[src/rtl/ppm_encoder.sv]
// 4-channel PPM frame generator. Command bytes are latched at frame start and
// serialised as separator-low / slot-high pulses on a microsecond timebase.
module ppm_encoder #(
  parameter int unsigned CLK_PER_US = 27,
  parameter int unsigned FRAME_US   = 22500,
  parameter int unsigned SEP_US     = 300,
  parameter int unsigned BASE_US    = 1000,
  parameter int unsigned STEP_US    = 4,
  parameter int unsigned MAX_VAL    = 250
) (
  input  logic       clock,
  input  logic       reset,
  input  logic       enable,
  input  logic [7:0] roll,
  input  logic [7:0] pitch,
  input  logic [7:0] throttle,
  input  logic [7:0] yaw,
  output logic       ppm_out,
  output logic       frame_start,
  output logic       busy
);

  localparam int unsigned PW = (CLK_PER_US > 1) ? $clog2(CLK_PER_US) : 1;

  typedef enum logic [1:0] {StIdle, StSep, StChan, StSync} state_e;

  state_e        state_q, state_d;
  logic [PW-1:0] presc_q, presc_d;
  logic [14:0]   us_cnt_q, us_cnt_d;
  logic [14:0]   frame_cnt_q, frame_cnt_d;
  logic [2:0]    ch_idx_q, ch_idx_d;
  logic [7:0]    val_q [4];
  logic [7:0]    val_d [4];
  logic          ppm_out_q, ppm_out_d;
  logic          frame_start_q, frame_start_d;
  logic          busy_q, busy_d;

  logic          us_tick;
  logic [7:0]    cur_val;
  logic [14:0]   clamp_val;
  logic [14:0]   slot_us;
  logic [14:0]   chan_last;
  logic          sep_last;
  logic          frame_last;
  logic          start;

  always_comb begin
    us_tick    = (state_q != StIdle) && (presc_q == PW'(CLK_PER_US - 1));
    cur_val    = val_q[ch_idx_q[1:0]];
    clamp_val  = (32'(cur_val) > MAX_VAL) ? 15'(MAX_VAL) : 15'(cur_val);
    slot_us    = 15'(BASE_US) + 15'(STEP_US) * clamp_val;
    // The separator is part of the slot, so the high phase is the remainder.
    chan_last  = slot_us - 15'(SEP_US) - 15'd1;
    sep_last   = (us_cnt_q == 15'(SEP_US - 1));
    frame_last = (frame_cnt_q == 15'(FRAME_US - 1));
    start      = enable &&
                 ((state_q == StIdle) || ((state_q == StSync) && us_tick && frame_last));
  end

  always_comb begin
    state_d     = state_q;
    presc_d     = presc_q;
    us_cnt_d    = us_cnt_q;
    frame_cnt_d = frame_cnt_q;
    ch_idx_d    = ch_idx_q;
    val_d       = val_q;

    if (state_q != StIdle) begin
      presc_d = us_tick ? '0 : presc_q + PW'(1);
    end
    if (us_tick) begin
      us_cnt_d    = us_cnt_q + 15'd1;
      frame_cnt_d = frame_cnt_q + 15'd1;
    end

    unique case (state_q)
      StSep: begin
        if (us_tick && sep_last) begin
          us_cnt_d = '0;
          state_d  = (ch_idx_q < 3'd4) ? StChan : StSync;
        end
      end
      StChan: begin
        if (us_tick && (us_cnt_q == chan_last)) begin
          us_cnt_d = '0;
          ch_idx_d = ch_idx_q + 3'd1;
          state_d  = StSep;
        end
      end
      StSync: begin
        if (us_tick && frame_last) begin
          state_d = StIdle;
        end
      end
      default: ;
    endcase

    // Frame start overrides everything, including the end of a previous frame.
    if (start) begin
      state_d     = StSep;
      val_d[0]    = roll;
      val_d[1]    = pitch;
      val_d[2]    = throttle;
      val_d[3]    = yaw;
      ch_idx_d    = '0;
      us_cnt_d    = '0;
      frame_cnt_d = '0;
      presc_d     = '0;
    end

    frame_start_d = start;
    ppm_out_d     = (state_d != StSep);
    busy_d        = (state_d != StIdle);
  end

  always_ff @(posedge clock or negedge reset) begin
    if (!reset) begin
      state_q       <= StIdle;
      presc_q       <= '0;
      us_cnt_q      <= '0;
      frame_cnt_q   <= '0;
      ch_idx_q      <= '0;
      for (int i = 0; i < 4; i++) begin
        val_q[i] <= 8'd116;
      end
      ppm_out_q     <= 1'b1;
      frame_start_q <= 1'b0;
      busy_q        <= 1'b0;
    end else begin
      state_q       <= state_d;
      presc_q       <= presc_d;
      us_cnt_q      <= us_cnt_d;
      frame_cnt_q   <= frame_cnt_d;
      ch_idx_q      <= ch_idx_d;
      val_q         <= val_d;
      ppm_out_q     <= ppm_out_d;
      frame_start_q <= frame_start_d;
      busy_q        <= busy_d;
    end
  end

  assign ppm_out     = ppm_out_q;
  assign frame_start = frame_start_q;
  assign busy        = busy_q;

endmodule

[config.mk]
export PLATFORM = ihp-sg13g2
export DESIGN_NAME = ppm_encoder
export DESIGN_NICKNAME = d
export VERILOG_FILES = /design/src/rtl/ppm_encoder.sv
export SDC_FILE = /design/constraint.sdc
export NUM_CORES = 1
export LEC_CHECK = 0
export ABC_CLOCK_PERIOD_IN_PS = 4300
export BUFFER_PORTS_ARGS = -buffer_cell sg13g2_buf_2
export CELL_PAD_IN_SITES_DETAIL_PLACEMENT = 0
export CELL_PAD_IN_SITES_GLOBAL_PLACEMENT = 1
export CORE_ASPECT_RATIO = 1.2
export CORE_MARGIN = 35
export CORE_UTILIZATION = 31
export CTS_CLUSTER_SIZE = 6
export DETAILED_ROUTE_END_ITERATION = 8
export GPL_ROUTABILITY_DRIVEN = 0
export PLACE_DENSITY = 0.53
export SYNTH_ARGS = -nofsm -noshare
export SYNTH_HDL_FRONTEND = slang
export SYNTH_SLANG_ARGS = --single-unit
[constraint.sdc]
create_clock -name clock -period 4.3 [get_ports clock]
set_input_delay 0.86 -clock clock [delete_from_list [all_inputs] [get_ports clock]]
set_output_delay 0.86 -clock clock [all_outputs]
set_load 0.02 [all_outputs]
# Word level (Yosys, flattened, before mapping)
# Cells that the tools add are included.
# word_totals
output_inout_bits	3
ff_bits	75
# classes
order_cmp	3
n_addsub	7
n_eq_ne	8
n_mux	23
reduce_logical	16
bitwise_logic	1
# ops
cell	count
15-bit two-way mux	6
15-bit by 1-bit adder with 15-bit output (second input constant)	2
15-bit one-hot mux with 2 select lines	1
8-bit two-way mux	3
8-bit binary-select mux with 2-bit select	1
15-bit == test	1
15-bit == test (second input constant)	1
15-bit by 9-bit == test with 1-bit output (second input constant)	1
5-bit two-way mux	3
12-bit by 2-bit subtractor with 13-bit output (second input constant)	1
2-bit nonzero test	6
11-bit by 9-bit subtractor with 12-bit output (second input constant)	1
10-bit by 10-bit adder with 11-bit output (first input constant)	1
3-bit two-way mux	3
8-bit greater-than comparator (second input constant)	1
2-bit two-way mux	4
1-bit logical AND	7
2-bit one-hot mux with 3 select lines	1
5-bit by 1-bit adder with 5-bit output (second input constant)	1
5-bit == test (second input constant)	1
2-bit == test (second input constant)	2
3-bit by 1-bit adder with 3-bit output (second input constant)	1
3-bit >= comparator (second input constant)	1
3-bit < comparator (second input constant)	1
other kinds (7)	7

# Depth between registers and ports, before layout
# Gate-level depths: netlist (run 1).
# depth
depth_word	15
mapped_depth	11
depth_no_buf	8

# Worst setup path before layout (run 1)
# OpenSTA, ideal clock, no wires.
# synth_timing
path_kind	reg2reg
startpoint	register ch_idx_q[1]
endpoint	register ch_idx_q[2]
period_less_slack_ns	1.716
required_time_ns	4.174
slack_ns	2.584
n_path_buf	2
t_arrival_ns	1.589
setup_time_ns	0.126
path_stages_with_launch	11
cell_sequence	dfrbpq_1 buf_8 mux4_1 nor2b_1 nand4_1 a21o_1 a221oi_1 nand4_1 buf_4 or3_1 a21oi_1
# synth_between
elab_chain_cells	13
elab_cells_between_ends	17
# synth_lines
item	line	source
from (decl)	31	logic [2:0] ch_idx_q, ch_idx_d;
from (signal assigned)	134	ch_idx_q <= ch_idx_d;
2-bit inverter with 3-bit output (not written as such)	49	cur_val = val_q[ch_idx_q[1:0]];
8-bit binary-select mux with 2-bit select	49	
8-bit two-way mux (not written as such) (2 in a row)	49	
8-bit greater-than comparator	50	clamp_val = (32'(cur_val) > MAX_VAL) ? 15'(MAX_VAL) : 15'(cur_val);
8-bit two-way mux	50	
10-bit by 10-bit adder with 11-bit output	51	slot_us = 15'(BASE_US) + 15'(STEP_US) * clamp_val;
11-bit by 9-bit subtractor with 12-bit output	53	chan_last = slot_us - 15'(SEP_US) - 15'd1;
12-bit by 2-bit subtractor with 13-bit output	53	
15-bit == test	84	if (us_tick && (us_cnt_q == chan_last)) begin
1-bit logical AND	84	
2-bit nonzero test (no source line)	n/a	
2-bit AND reduction (no source line)	n/a	
# Parallel ways exist; a longest one is shown, timed or not. The select of a mux whose other input is x is not followed.
# A chain may end at the register's enable or synchronous reset.

# Worst setup path after layout (run 1)
# layout_timing
startpoint	register ch_idx_q[0]
endpoint	register us_cnt_q[5]
# layout_between
elab_chain_cells	14
# layout_lines
item	line	source
2-bit inverter with 3-bit output (not written as such) *	49	
8-bit binary-select mux with 2-bit select *	49	
8-bit two-way mux (not written as such) * (2 in a row)	49	
8-bit greater-than comparator	50	
8-bit two-way mux *	50	
10-bit by 10-bit adder with 11-bit output *	51	
11-bit by 9-bit subtractor with 12-bit output *	53	
12-bit by 2-bit subtractor with 13-bit output *	53	
15-bit == test *	84	
1-bit logical AND *	84	
15-bit two-way mux *	84	
15-bit one-hot mux with 2 select lines *	76	unique case (state_q)
15-bit two-way mux *	99	if (start) begin
named net us_cnt_d[5]	29	logic [14:0] us_cnt_q, us_cnt_d;
to (signal assigned)	132	us_cnt_q <= us_cnt_d;
to (decl)	29	
# The timed path passes the listed nets; every way through them passes the cells marked *. The select of a mux whose other input is x is not followed.

==> summary.txt, run 1 <==
Floorplan
  – Core Rows: 42
  – Die Area: around 48000 µm²
  – Die W: just over 200 µm
  – I/O pins: 38
  – Taps Inserted: 0
  – Starting Density: 0.317
  – Core area: 21300 µm²
  – DIE HEIGHT: 232 µm

Power
  – Cell Int Power: approximately 0.0017 W
  – Sw Share: 0.178
  – Clk network pwr share: 0.380
  – Pwr per Cell Area: 263 nW/µm²
  – Peak VDD IR: ~2.7 mV
  – Sequential Power Share: 0.534
  – Lkg Pwr: 888 nW
  – Switching Power: 0.000372 W
  – Comb pwr share: 0.086

Setup path
  – Worst setup EP type: flop
  – Critical-path cell list: buf_1 > mux4_1 > nor2b_2 > a221oi_1 > o21ai_1 > a221oi_1 > nand4_1 > nand2b_1 > buf_1 > nor3_1
  – Crit-path slowest cell: nand4_1
  – Worst r2r src: ch_idx_q[0]$_DFFE_PN0P_
  – WP data required: 4.46 ns
  – CP startpoint kind: flop
  – Worst Path Class, Setup: flop to flop
  – Crit. Startpoint: ch_idx_q[0]$_DFFE_PN0P_
  – Crit-path max cell delay: 0.38 ns
  – CP Max Fanout: 8
  – Worst endpoint data arrival time: between 2 and 3 ns
  – CP delay by family, top: simple AND/OR/NAND/NOR gates
  – CP Buf/Inv Count: 2

Clock network
  – Root Driver: buf_8
  – Post-cts hold buffer count: 0
  – Clock transition at path regs: ~0.03 ns
  – Post-CTS sizing: 0
  – CTS tree: done
  – CTS max path bufs: 2
  – Post-CTS setup buffers: 0
  – Clock insertion delay at the later pin of the skew report: 0.29 ns
  – Clk sinks: 75
  – Num CTS Buffers: 17
  – CTS H-tree lvls: 4

Synth
  – Largest cells by area after synthesis: dfrbpq_1 (54%), nor2_1 (6.0%), xnor2_1 (5.4%)
  – Post-Syn Instances: 351
  – Synth Register Bits: 75
  – Post-synthesis net count: 386
  – Synth warn: 1
  – Post-synthesis sequential area ratio: 0.543
  – Mapped Area: 6770 µm²
  – Syn Area/Cell: 19.3 µm²
  – Synth area leader: dfrbpq_1
  – Synth top area share: 0.543
  – Post-synth cell types: 31

Run status
  – Status: finished with violations
  – Failing checks: fanout limit

Final layout
  – Post-route insts no fill: 424
  – Design Area, Final: 7920 µm²
  – Layout cell share with drive strength beyond 1: 0.134
  – Reg area: approximately 3700 µm²
  – Multi-input gate area: 2870 µm²
  – Number of fill cells: 1331
  – Antenna cells: 0
  – Synthesis-to-finish area growth: 17.0%
  – Nets: between 400 and 500

Route
  – Wire per inst: 28.3 µm
  – DRC: 0
  – Total wire length: 12000 µm
  – Vias per inst: 6.10
  – DR vias: 2585
  – First DRT Iteration DRCs: 75
  – Routed Antenna Nets: 0
  – First drt pass iteration count: 4

Placed design
  – Input/output buffers: 37
  – Placed Area: 7150 µm²
  – Dpl hpwl: 9500 µm
  – Placed Cells: 402

Timing
  – Max-fanout violation count: 1
  – Setup violators final: 0
  – Total negative slack: 0 ns
  – Fin. Hold Viols: 0
  – RSZ-0062 raised after global routing: false
  – Final critical path time including I/O delays and setup: approximately 2.4 ns
  – Period utilization: 0.569
  – Max-slew headroom: 0.849
  – Worst slew pin tran: about 0.38 ns
  – Final Max Tran Viols: 0
  – Clk_skew: about 0.007 ns
  – Fmax: around 0.4 GHz

GRT
  – Largest net degree at the start of global routing: 17
  – Initial antenna violation count: 0
  – Number of global-route vias before repair: ~2800
  – Grt ovf: 0
  – First-pass GRT wire length: 18600 µm
  – GR Util All Layers: 0.0349

Hold path
  – Worst hold path startpoint: val_q[10]$_DFFE_PN1P_
  – Hold Path Class: flop to flop

Job
  – MaxCap Viol Count: 0
## registers in the layout, indices dropped and copies added, names as in the netlist
signal	flops
state_q	2
val_q	32
ppm_out	1
frame_start	1
ch_idx_q	3
us_cnt_q	15
busy	1
frame_cnt_q	15
presc_q	5
## final cells by class
class                      count  area share
sequential                    75       0.464
multi-input combinational    250       0.362
clock buffer                  17      0.0946
timing repair buffer          64      0.0671
inverter                      13     0.00893
clock inverter                 5     0.00344
## cells in the mapped netlist, drive strengths merged
library cell and instances:
a21o 3, a21oi 22, a221oi 3, a22oi 1
and2 7, and3 5, and4 1, buf 13
dfrbpq 75, inv 13, mux2 16, mux4 8
nand2 16, nand2b 6, nand3 11, nand4 11
nor2 56, nor2b 6, nor3 12, nor4 7
o21ai 8, or2 5, or3 4, xnor2 25
xor2 17
## worst register-to-register path, stage delays in order, from the launching register on
cell and delay [ns]:
dfrbpq_1 0.28, buf_1 0.23, mux4_1 0.33, nor2b_2 0.15, a221oi_1 0.26, o21ai_1 0.10, a221oi_1 0.18, nand4_1 0.38
nand2b_1 0.15, buf_1 0.19, nor3_1 0.08
## cells by family (layout without fill, tap and decap cells)
group | count (synthesis) | after routing | synth area share
AO/OA/AOI/OAI | 37 | 37 | 0.0539
XOR/XNOR | 42 | 42 | 0.0900
buffers and inverters | 26 | 99 | 0.0338
flip-flops | 75 | 75 | 0.543
multiplexers | 24 | 24 | 0.0879
AND/OR/NAND/NOR | 147 | 147 | 0.192
## layout by cell type, fill, tap and decap left out, drive strengths merged
cell and count:
buf 81, dfrbpq 75, nor2 56, xnor2 25
a21oi 22, inv 18, xor2 17, nand2 16
mux2 16, nor3 12, nand3 11, nand4 11
mux4 8, o21ai 8, and2 7, nor4 7
nand2b 6, nor2b 6, or2 5, and3 5
or3 4, a21o 3, a221oi 3, and4 1
a22oi 1
## power groups by stage
stage / Sequential [W] / Combinational, W / Clock (W)
3_5_place_dp: 0.00112 / 0.000180 / 0
5_1_grt: 0.00112 / 0.000204 / 0.000834
3_3_place_gp: 0.00112 / 0.000177 / 0
6_report: 0.00111 / 0.000180 / 0.000793
4_1_cts: 0.00111 / 0.000183 / 0.000808
2_1_floorplan: 0.00110 / 0.000139 / 0
## path summary, 6_finish.rpt
kind / end / slack [ns] / cells past startpoint
worst max-delay path: us_cnt_q[5]$_DFF_PN0_ / 1.85 / 10
worst min register to register: val_q[10]$_DFFE_PN1P_ / 0.31 / 2
worst max register to register: us_cnt_q[5]$_DFF_PN0_ / 1.85 / 10
worst min-delay path: val_q[10]$_DFFE_PN1P_ / 0.31 / 2
max in group asynchronous: frame_cnt_q[7]$_DFFE_PN0P_ / 2.69 / 4
min in group asynchronous: val_q[15]$_DFFE_PN0P_ / 0.79 / 1
## per-stage QoR
stage / worst slack (ns) / util / total power (W) / hold WS, ns
2_1_floorplan: 2.58 / - / 0.00124 / 0.281
3_3_place_gp: 1.92 / 0.335 / 0.00130 / 0.298
3_5_place_dp: 1.82 / 0.335 / 0.00130 / 0.298
4_1_cts: 1.81 / 0.371 / 0.00210 / 0.308
5_1_grt: 1.58 / 0.371 / 0.00216 / 0.323
6_report: 1.85 / 0.371 / 0.00209 / 0.308
## routing by layer
metal | up-vias | wire (µm) | track usage | share of wire
Metal5 | - | 0 | 0 | 0
Metal2 | 1161 | 6890 | 0.0865 | 0.57
Metal1 | 1418 | - | - | -
Metal4 | 0 | 20 | 0 | 0.0017
Metal3 | 6 | 5100 | 0.0559 | 0.42
No activity file was read; power rests on OpenSTA's default activity.
==> run 2, diff against run 1 <==
ABC_AREA = 1   (was default)
ABC_CLOCK_PERIOD_IN_PS = 2300   (was 4300)
PLACE_DENSITY = 0.54   (was 0.53)
clock period = 2.3 ns   (was 4.3 ns; I/O delays follow)
==> summary.txt, run 2 <==
Route
  – WL Metal4: 201 µm
  – DR vias: ~3200
  – Routed Antenna Nets: 0
  – Wire per inst: 26.1 µm
  – Wl on Metal2: between 8000 and 9000 µm
  – WL Metal3: between 6000 and 7000 µm
  – Total wire length: between 10000 and 15000 µm
  – Vias per inst: 5.75
  – DRC: 0
  – First DRT Iteration DRCs: 126
  – First drt pass iteration count: 4

Run status
  – Status: finished with violations
  – Failing checks: fanout limit

GRT
  – Initial antenna violation count: 0
  – GR Util All Layers: 0.0401
  – Largest net degree at the start of global routing: 17
  – First-pass GRT wire length: roughly 23000 µm
  – Grt ovf: 0
  – Number of global-route vias before repair: 3390

Timing
  – RSZ-0062 raised after global routing: false
  – Worst slew pin tran: 0.300 ns
  – Final WS setup: between 0.2 and 0.25 ns
  – Final Max Tran Viols: 0
  – Setup violators final: 0
  – Total negative slack: 0 ns
  – Fin. Hold Viols: 0
  – Period utilization: 0.893
  – Fmax: 0.487 GHz
  – Max-fanout violation count: 1
  – Max-slew headroom: 0.881
  – Clk_skew: ~0.0078 ns
  – Final critical path time including I/O delays and setup: approximately 2 ns

Synth
  – Post-Syn Instances: 473
  – Synth area leader: dfrbpq_1
  – Synth Register Bits: 75
  – Largest cells by area after synthesis: dfrbpq_1 (51%), nand2_1 (7.5%), nor2_1 (6.7%)
  – Post-synthesis net count: 508
  – Mapped Area: 7210 µm²
  – Syn Area/Cell: 15.2 µm²
  – Synth top area share: 0.509
  – Post-synth cell types: 27
  – Primary FF master, synth: dfrbpq_1
  – Synth warn: 1
  – Post-synthesis sequential area ratio: 0.509
  – Top cells by count, synth: dfrbpq_1 (75), nand2_1 (75), nor2_1 (67)

Setup path
  – CP startpoint kind: flop
  – Worst setup EP type: flop
  – WP data required: 2.48 ns
  – Worst Path Class, Setup: flop to flop
  – CP Max Fanout: 8
  – Worst endpoint data arrival time: 2.23 ns

Final layout
  – Design Area, Final: between 8000 and 9000 µm²
  – Largest regs: val_q (32), frame_cnt_q (15), us_cnt_q (15)
  – Layout cell share with drive strength beyond 1: 0.135
  – Multi-input gate area: 3020 µm²
  – Largest register by flop count: val_q
  – Antenna cells: 0
  – Most frequent cells in the layout: nand2_1 (75), dfrbpq_1 (75), nor2_1 (67)
  – Reg area: 3670 µm²
  – Synthesis-to-finish area growth: 16.6%
  – Max reg flops: 32
  – Number of fill cells: between 1000 and 1500
  – Nets: 586
  – Post-layout util: 0.372

Clock network
  – CTS tree: done
  – Clk sinks: between 70 and 80
  – Clock transition at path regs: 0.03 ns
  – Num CTS Buffers: 17
  – Post-CTS sizing: 0
  – Post-CTS setup buffers: 0
  – CTS H-tree lvls: 4
  – CTS max path bufs: 2
  – Clock insertion delay at the later pin of the skew report: 0.30 ns
  – Root Driver: buf_8
  – Post-cts hold buffer count: 0

Power
  – Sw Share: 0.186
  – Sequential Power Share: 0.531
  – Switching Power: approximately 0.00073 W
  – Clk network pwr share: 0.380
  – Peak VDD IR: 9.15 mV
  – Pwr per Cell Area: roughly 470 nW/µm²
  – Comb pwr share: 0.089
  – Cell Int Power: 0.00319 W
  – Lkg Pwr: 927 nW

Hold path
  – Hold Path Class: flop to flop

Floorplan
  – Core area: 22600 µm²
  – Core Rows: 43
  – Taps Inserted: 0
  – Starting Density: 0.319
  – I/O pins: 38
  – Die Area: about 50000 µm²
  – DIE HEIGHT: 237 µm
  – Die W: 209 µm

Placed design
  – Dpl hpwl: 11600 µm
  – Placed Area: 7640 µm²
  – Input/output buffers: 37
  – Pre-CTS setup slack: around 0.27 ns

Job
  – MaxCap Viol Count: 0
[run 2: area by class of cell]
cell class	instances	area share
clock inverter	5	0.00324
sequential	75	0.437
timing repair buffer	74	0.0729
multi-input combinational	327	0.359
clock buffer	17	0.0891
inverter	56	0.0386
[run 2: path summary, 6_finish.rpt]
check                                        start                       to  slack (ns)  cells after the start
max                        ch_idx_q[0]$_DFFE_PN0P_  ch_idx_q[2]$_DFFE_PN0P_        0.25                     19
min                           val_q[6]$_DFFE_PN1P_     val_q[6]$_DFFE_PN1P_        0.29                      2
max reg2reg                ch_idx_q[0]$_DFFE_PN0P_  ch_idx_q[2]$_DFFE_PN0P_        0.25                     19
min reg2reg                   val_q[6]$_DFFE_PN1P_     val_q[6]$_DFFE_PN1P_        0.29                      2
max in group asynchronous                    reset    val_q[10]$_DFFE_PN1P_        1.33                      3
min in group asynchronous                    reset    us_cnt_q[9]$_DFF_PN0_        0.43                      1
[run 2: logic make-up (layout without fill, tap and decap cells)]
family / count (synthesis) / after routing / share of synthesized area
xor gates and xnor gates: 15 / 15 / 0.0302
and+or+nand+nor: 258 / 258 / 0.302
AOI/OAI and AO/OA: 39 / 39 / 0.0491
DFF: 75 / 75 / 0.509
muxes: 15 / 15 / 0.0377
buffers and inverters: 71 / 152 / 0.0714
[run 2: power by group through the flow]
stage | sequential, W | combinational, W | clock (W)
global placement | 0.00210 | 0.000353 | 0
floorplan | 0.00207 | 0.000252 | 0
finish | 0.00208 | 0.000349 | 0.00149
CTS | 0.00208 | 0.000355 | 0.00152
detailed placement | 0.00210 | 0.000352 | 0
global route | 0.00210 | 0.000400 | 0.00157
[run 2: critical path, cell delays in order, from the launching register on]
cell and delay [ns]:
dfrbpq_1 0.26, buf_1 0.19, buf_1 0.16, a21oi_1 0.09, o21ai_1 0.06, nand2_1 0.14, nand2_1 0.08, nor2_1 0.06
nand2_2 0.06, nand2_1 0.05, nand2_1 0.04, nand2_1 0.05, nor2_1 0.06, nand2_1 0.07, nor3_2 0.09, nand3_1 0.12
nand2_2 0.11, buf_1 0.14, nand2_1 0.06, nand2_1 0.04
[run 2: metrics by stage]
step / hold WS, ns / total power, W / std cells
global route: 0.282 / 0.00406 / 554
CTS: 0.267 / 0.00396 / 554
finish: 0.293 / 0.00392 / 554
global placement: 0.284 / 0.00245 / 532
detailed placement: 0.289 / 0.00245 / 532
floorplan: 0.266 / 0.00232 / 473
[run 2: per-layer routing]
| layer | global-route usage | up-vias | share of wire |
|---|---|---|---|
| Metal1 | - | 1748 | - |
| Metal2 | 0.104 | 1409 | 0.57 |
| Metal3 | 0.0613 | 29 | 0.42 |
| Metal4 | 0 | 0 | 0.014 |
| Metal5 | 0 | - | 0 |
